[src/rtl/object_slot_scheduler_pkg.sv]
// ============================================================================
// Module      : object_slot_scheduler_pkg
// Description : Shared constants for the attack-object collider pool.
//               - Pool geometry: slot count, slot index width, destroy-timer
//                 width.
//               - Destroy-time encoding: a destroy time of TIME_PERMANENT
//                 marks a slot that never expires.
//               - Scheduler FSM state encoding.
//               The geometry and encoding are also consumed by the collider
//               runtime and the attack-object reader.
// Revision    : 1.0 - initial release
// ============================================================================
`default_nettype none

package object_slot_scheduler_pkg;

    // Pool geometry. Keep 2**OBJPOOL_IDX_W >= OBJPOOL_SLOT_COUNT.
    localparam int OBJPOOL_SLOT_COUNT = 30;
    localparam int OBJPOOL_IDX_W      = 5;
    localparam int OBJPOOL_TIME_W     = 8;

    // Destroy-time value that means "never expires".
    localparam int TIME_PERMANENT = 0;

    // Scheduler FSM states.
    localparam logic [0:0] c_st_run   = 1'b0;
    localparam logic [0:0] c_st_clear = 1'b1;

endpackage

`default_nettype wire

[src/rtl/object_slot_scheduler_slot_rr_finder.sv]
// ============================================================================
// Module      : slot_rr_finder
// Description : Combinational rotating-priority search for a free slot.
//               Finds the first index with slot_busy == 0, searching upward
//               from rr_ptr and wrapping from SLOT_COUNT-1 back to 0.
// Ports       : slot_busy - occupancy vector
//               rr_ptr    - search start index (always < SLOT_COUNT)
//               found     - at least one slot is free
//               index     - first free slot; equals rr_ptr when none is free
// Revision    : 1.0 - initial release
// ============================================================================
`default_nettype none

module slot_rr_finder
    import object_slot_scheduler_pkg::*;
#(
    parameter int SLOT_COUNT = OBJPOOL_SLOT_COUNT,
    parameter int IDX_W      = OBJPOOL_IDX_W
) (
    input  logic [SLOT_COUNT-1:0] slot_busy,
    input  logic [IDX_W-1:0]      rr_ptr,
    output logic                  found,
    output logic [IDX_W-1:0]      index
);

    localparam logic [IDX_W:0] c_slot_count = (IDX_W+1)'(SLOT_COUNT);

    // Walk the offsets from farthest to nearest so that the last free slot
    // written is the one closest to rr_ptr; no early-exit flag is needed.
    always_comb begin
        logic [IDX_W:0] w_cand;
        found  = |(~slot_busy);
        index  = rr_ptr;
        w_cand = '0;
        for (int k = SLOT_COUNT - 1; k >= 0; k--) begin
            w_cand = {1'b0, rr_ptr} + (IDX_W+1)'(k);
            if (w_cand >= c_slot_count) begin
                w_cand = w_cand - c_slot_count;
            end
            if (!slot_busy[w_cand[IDX_W-1:0]]) begin
                index = w_cand[IDX_W-1:0];
            end
        end
    end

endmodule

`default_nettype wire

[src/rtl/object_slot_scheduler.sv]
// ============================================================================
// Module      : object_slot_scheduler
// Description : Grants collider-pool slots to spawn requests, runs a per-slot
//               destroy countdown on the centi-second tick, and frees slots on
//               expiry, external release or stage clear.
// Ports       : clk, reset          - clock, synchronous active-high reset
//               clk_centi_second    - one-cycle tick every 10 ms
//               clear_all           - stage reset, frees every slot silently
//               spawn_valid         - spawn request
//               spawn_destroy_time  - lifetime in ticks (0 = permanent)
//               spawn_ready         - a slot can be granted this cycle
//               spawn_slot          - slot granted if the request fires
//               load_pulse          - one-hot, cycle after a grant
//               release_req         - per-slot kill request
//               slot_busy           - registered occupancy
//               free_pulse          - one-hot pulses on expiry/release frees
//               free_count          - registered number of free slots
// Revision    : 1.0 - initial release
// ============================================================================
`default_nettype none

module object_slot_scheduler
    import object_slot_scheduler_pkg::*;
#(
    parameter int SLOT_COUNT = OBJPOOL_SLOT_COUNT,
    parameter int IDX_W      = OBJPOOL_IDX_W,
    parameter int TIME_W     = OBJPOOL_TIME_W
) (
    input  logic                  clk,
    input  logic                  reset,
    input  logic                  clk_centi_second,
    input  logic                  clear_all,
    input  logic                  spawn_valid,
    input  logic [TIME_W-1:0]     spawn_destroy_time,
    output logic                  spawn_ready,
    output logic [IDX_W-1:0]      spawn_slot,
    output logic [SLOT_COUNT-1:0] load_pulse,
    input  logic [SLOT_COUNT-1:0] release_req,
    output logic [SLOT_COUNT-1:0] slot_busy,
    output logic [SLOT_COUNT-1:0] free_pulse,
    output logic [IDX_W:0]        free_count
);

    localparam logic [IDX_W:0]    c_slot_count = (IDX_W+1)'(SLOT_COUNT);
    localparam logic [IDX_W:0]    c_cnt_one    = (IDX_W+1)'(1);
    localparam logic [IDX_W-1:0]  c_last_slot  = IDX_W'(SLOT_COUNT - 1);
    localparam logic [IDX_W-1:0]  c_idx_one    = IDX_W'(1);
    localparam logic [TIME_W-1:0] c_time_perm  = TIME_W'(TIME_PERMANENT);
    localparam logic [TIME_W-1:0] c_time_one   = TIME_W'(1);

    logic [SLOT_COUNT-1:0] r_busy;
    logic [TIME_W-1:0]     r_timer [SLOT_COUNT];
    logic [IDX_W-1:0]      r_rr;
    logic [SLOT_COUNT-1:0] r_load;
    logic [SLOT_COUNT-1:0] r_free;
    logic [IDX_W:0]        r_free_count;
    logic [0:0]            r_state;

    logic                  w_found;
    logic [IDX_W-1:0]      w_cand;
    logic                  w_grant;
    logic [SLOT_COUNT-1:0] w_busy_nxt;
    logic [TIME_W-1:0]     w_timer_nxt [SLOT_COUNT];
    logic [IDX_W-1:0]      w_rr_nxt;
    logic [SLOT_COUNT-1:0] w_load_nxt;
    logic [SLOT_COUNT-1:0] w_free_nxt;
    logic [IDX_W:0]        w_free_count_nxt;
    logic [0:0]            w_state_nxt;

    slot_rr_finder #(
        .SLOT_COUNT (SLOT_COUNT),
        .IDX_W      (IDX_W)
    ) u_finder (
        .slot_busy (r_busy),
        .rr_ptr    (r_rr),
        .found     (w_found),
        .index     (w_cand)
    );

    // The cycle after a clear (CLEAR state) blocks grants so the requester
    // sees a clean, fully free pool before the first new spawn.
    assign spawn_ready = w_found && !clear_all && (r_state == c_st_run);
    assign spawn_slot  = w_cand;
    assign w_grant     = spawn_valid && spawn_ready;
    assign w_state_nxt = clear_all ? c_st_clear : c_st_run;

    always_comb begin
        w_busy_nxt  = r_busy;
        w_timer_nxt = r_timer;
        w_rr_nxt    = r_rr;
        w_load_nxt  = '0;
        w_free_nxt  = '0;
        if (clear_all) begin
            w_busy_nxt = '0;
            w_rr_nxt   = '0;
            for (int i = 0; i < SLOT_COUNT; i++) begin
                w_timer_nxt[i] = '0;
            end
        end else begin
            // Frees and countdowns look only at currently busy slots. The
            // granted slot is free right now, so it never overlaps with a
            // free or a decrement on the same edge.
            for (int i = 0; i < SLOT_COUNT; i++) begin
                if (r_busy[i]) begin
                    if (release_req[i] ||
                        (clk_centi_second && r_timer[i] == c_time_one)) begin
                        w_busy_nxt[i]  = 1'b0;
                        w_timer_nxt[i] = '0;
                        w_free_nxt[i]  = 1'b1;
                    end else if (clk_centi_second && r_timer[i] != c_time_perm) begin
                        w_timer_nxt[i] = r_timer[i] - c_time_one;
                    end
                end
            end
            if (w_grant) begin
                w_busy_nxt[w_cand]  = 1'b1;
                w_timer_nxt[w_cand] = spawn_destroy_time;
                w_load_nxt[w_cand]  = 1'b1;
                w_rr_nxt = (w_cand == c_last_slot) ? '0 : w_cand + c_idx_one;
            end
        end
    end

    always_comb begin
        w_free_count_nxt = '0;
        for (int i = 0; i < SLOT_COUNT; i++) begin
            if (!w_busy_nxt[i]) begin
                w_free_count_nxt = w_free_count_nxt + c_cnt_one;
            end
        end
    end

    always_ff @(posedge clk) begin
        if (reset) begin
            r_busy       <= '0;
            r_timer      <= '{default: '0};
            r_rr         <= '0;
            r_load       <= '0;
            r_free       <= '0;
            r_free_count <= c_slot_count;
            r_state      <= c_st_run;
        end else begin
            r_busy       <= w_busy_nxt;
            r_timer      <= w_timer_nxt;
            r_rr         <= w_rr_nxt;
            r_load       <= w_load_nxt;
            r_free       <= w_free_nxt;
            r_free_count <= w_free_count_nxt;
            r_state      <= w_state_nxt;
        end
    end

    assign slot_busy  = r_busy;
    assign load_pulse = r_load;
    assign free_pulse = r_free;
    assign free_count = r_free_count;

endmodule

`default_nettype wire

[config.mk]
export PLATFORM = asap7
export DESIGN_NAME = object_slot_scheduler
export DESIGN_NICKNAME = d
export VERILOG_FILES = /design/src/rtl/object_slot_scheduler_pkg.sv /design/src/rtl/object_slot_scheduler_slot_rr_finder.sv /design/src/rtl/object_slot_scheduler.sv
export SDC_FILE = /design/constraint.sdc
export NUM_CORES = 2
export LEC_CHECK = 0
export ABC_AREA = 1
export BUFFER_PORTS_ARGS = -buffer_cell BUFx4_ASAP7_75t_R
export CELL_PAD_IN_SITES_DETAIL_PLACEMENT = 1
export CELL_PAD_IN_SITES_GLOBAL_PLACEMENT = 2
export CORE_ASPECT_RATIO = 0.75
export CORE_UTILIZATION = 43
export CORNER = BC
export DETAILED_ROUTE_END_ITERATION = 10
export PLACE_DENSITY = 0.92
export SETUP_SLACK_MARGIN = 15.0
export SYNTH_ARGS = -nofsm -noshare
export SYNTH_HDL_FRONTEND = slang
export SYNTH_SLANG_ARGS = --single-unit
export TNS_END_PERCENT = 1
[constraint.sdc]
# times in ps, capacitances in fF
create_clock -name clk -period 2570 [get_ports clk]
set_input_delay 257 -clock clk [delete_from_list [all_inputs] [get_ports clk]]
set_output_delay 257 -clock clk [all_outputs]
set_load 2 [all_outputs]
==> summary.md <==
| Metric | Value |
|---|---|
| Outcome | complete, no violations |
| Routed Antenna Nets | 0 |
| Worst Path Max Fanout | between 40 and 50 |
| Syn-to-layout area delta | 3.881% |
| Slowest-stage cell, CP | FAx1 |
| Crit-path most repeated cell | AOI21x1 |
| Hold_ws | 54.03 ps |
| Async SR Flop Fraction | 0 |
| Iteration-0 DRC Markers | 979 |
| Starting Density | 0.4347 |
| Top-area cell type share of the netlist area | 0.2119 |
| Pwr/cell area | 1118 nW/um^2 |
| Bufs on Longest Clock Path | 3 |
| CP Launch Type | flip-flop |
| Routed wl M3 | ~6.7 mm |
| Dominant synthesized flop cell | DFFHQNx1 |
| CTS tree | done |
| CTS Sinks | around 340 |
| Die Ht | approximately 31 um |
| Slew margin rel. | 0.2406 |
| WP depth | 77 |
| WS Path Type | flip-flop to flip-flop |
| Synth Warn # | 1 |
| Worst setup EP type | flip-flop |
| Core box area | 1079 um^2 |
| DR pass1 iterations | 4 |
| Multi-input gate area | about 320 um^2 |
| Register area | 99.45 um^2 |
| Leakage | ~350 nW |
| Post-cts resize count | 0 |
| Clk_skew | 9.037 ps |
| R2R depth | 77 |
| Pwr Total | 0.5448 mW |
| Slew Limit Fails | 0 |
| Post-synthesis net count | 4510 |
| WP buf/inv | 13 |
| Max VDD drop | 0.8841 mV |
| Top-count cell post-synth | AO21x1 |
| Fin crit period | 1898 ps |
| Postcts setup bufs | 0 |
| Max cap viols | 0 |
| Dpl hpwl | 11.09 mm |
| Tot GR Track Use | 0.1411 |
| Global-route wire length before repair | between 20 and 25 mm |
| Post-synth cell types | between 40 and 50 |
| CP delay by family, top | adder cells |
| Flops & latches, synth | 341 |
| Root buf cell | BUFx8 |
| Via count | 41020 |
| Worst path arrival time | 1968 ps |
| Synth top cells by count | AO21x1 (680), INVx1 (675), NAND2x1 (381), OA21x2 (367), DFFHQNx1 (341) |
| Crit-path max cell delay | 103 ps |
| Layout cell share with drive strength beyond 1 | 0.2476 |
| DR WL/cell | 3.178 um |
| Setup_tns | 0 ps |
| Die width | 40.14 um |
| Fin nets | 4520 |
| Syn avg cell area | 0.1053 um^2 |
| Latest clock arrival within the worst-skew pair | 72 ps |
| RSZ-0062 raised after global routing | false |
| Worst Path Required | 2640 ps |
| Cells after Synth | 4454 |
| Largest area contributor in the netlist | DFFHQNx1 |
| Fill count | roughly 7600 |
| Pin count of the biggest net entering global routing | 95 |
| Hold buffers post-CTS | 0 |
| Via count of the first global-routing pass | between 30000 and 40000 |
| GRT overflow | 0 |
| Ant diodes | 0 |
| M2 WL | 6.132 mm |
| Fmax | 526.8 MHz |
| Area contributors post-synth | DFFHQNx1 (21%), AO21x1 (13%), OA21x2 (8.0%), NAND2x1 (7.1%), AOI21x1 (6.5%) |
| Class of the worst hold path | flip-flop to flip-flop |
| WL final | 15.06 mm |
| Via/cell ratio | just under 9 |
| Clock slew at reported path FFs | 16 ps |
| Final Cycle Share | 0.7386 |
| Sequential area share after synthesis | 0.2119 |
| M4 WL post-DR | around 2.0 mm |
| Final Hold Fails | 0 |
| Hold path cells | 3 |
| H-tree Lvls | 1 |
| Synthesized cell area | 469.2 um^2 |
| Worst-margin pin slew | around 240 ps |
| Setup violations, final | 0 |
| Ports | 145 |
| Row count | 105 |
| IO buf count | 143 |
| CTS buffer count | 19 |
| GP Congestion | 0.6201 |
| DRC | 0 |
| Die ar. | 1229 um^2 |
[layout by cell type, fill, tap and decap left out, types with 8 or more instances in the layout]
cell type / n
XNOR2x2: 10
OA21x2: 367
NAND2x1: 381
BUFx16f: 16
AO32x1: 46
NOR2x2: 15
FAx1: 13
DFFHQNx1: 340
INVx1: 674
AND5x1: 29
OR2x2: 13
XOR2x2: 71
AND3x1: 242
AOI21x1: 261
OAI22x1: 12
NAND2x2: 32
OR5x1: 14
NAND3x1: 16
BUFx4: 143
AND4x1: 26
NOR2x1: 338
OAI21x1: 236
AO221x1: 11
OR4x1: 11
INVx2: 44
AND2x2: 248
BUFx3: 8
OR3x1: 11
OA211x2: 101
AO21x1: 680
[worst reg2reg max path: cells and delay by family (launching register included)]
kind                       cells  stage delay [ps]
AOI/OAI and AO/OA             29              433
buffers and inverters         13              263
xor gates and xnor gates      11              357
and+or+nand+nor               16              328
DFF                            1               85
adders and majority gates      8              431
[cell families after synthesis]
family	Yosys count	share of synthesized area
adder cells (fa/ha/maj)	14	0.005935
other	1	0.00009323
AO/OA/AOI/OAI	1736	0.3808
buffers and inverters	891	0.1001
AND/OR/NAND/NOR	1389	0.2731
XOR/XNOR	82	0.02806
flip-flops	341	0.2119
[registers in the layout (all words and copies together) (netlist names)]
register	cells
free_pulse	30
r_timer	240
slot_busy	30
r_rr	5
load_pulse	30
free_count	5
r_state	1
[cell type report]
class | instances | share of cell area
clock buffers | 24 | 0.01544
clock inverters | 8 | 0.003231
inverters | 727 | 0.06719
multi-input cells | 3221 | 0.6623
flip-flops and latches | 341 | 0.2040
well taps | 263 | 0.01573
tie cells | 1 | 0.00008974
repair buffers | 153 | 0.03198
[through the flow]
step	cells	worst slack (ps)	util	area, um^2
CTS	4738	695.1	0.4516	487.4
floorplan	4454	1016	-	469.2
detailed placement	4706	687.6	0.4432	478.3
finish	4738	671.7	0.4516	487.4
global placement	4706	720.7	0.4432	478.3
global route	4738	601.1	0.4516	487.4
[final timing paths]
check | from | to | slack, ps
max | r_rr[0] | free_count[4] | 672
min | r_timer[235] | r_timer[235] | 54
min reg2reg | r_timer[235] | r_timer[235] | 54
max reg2reg | r_rr[0] | free_count[4] | 672
[routing by layer]
layer	vias to the layer above	track usage	share of wire
M3	2891	0.2654	0.45
M7	-	0	0
M1	14930	-	-
M2	22970	0.3687	0.41
M5	0	0.01064	0.013
M4	224	0.04189	0.13
M6	0	0	0
[power by group]
group          total [mW]  leakage, nW  switching [mW]  internal [mW]
clock network       0.168         8.40          0.0808         0.0871
logic               0.174          289           0.109         0.0645
registers           0.203         56.2         0.00119          0.202
Power figures use the tool's default switching activity.
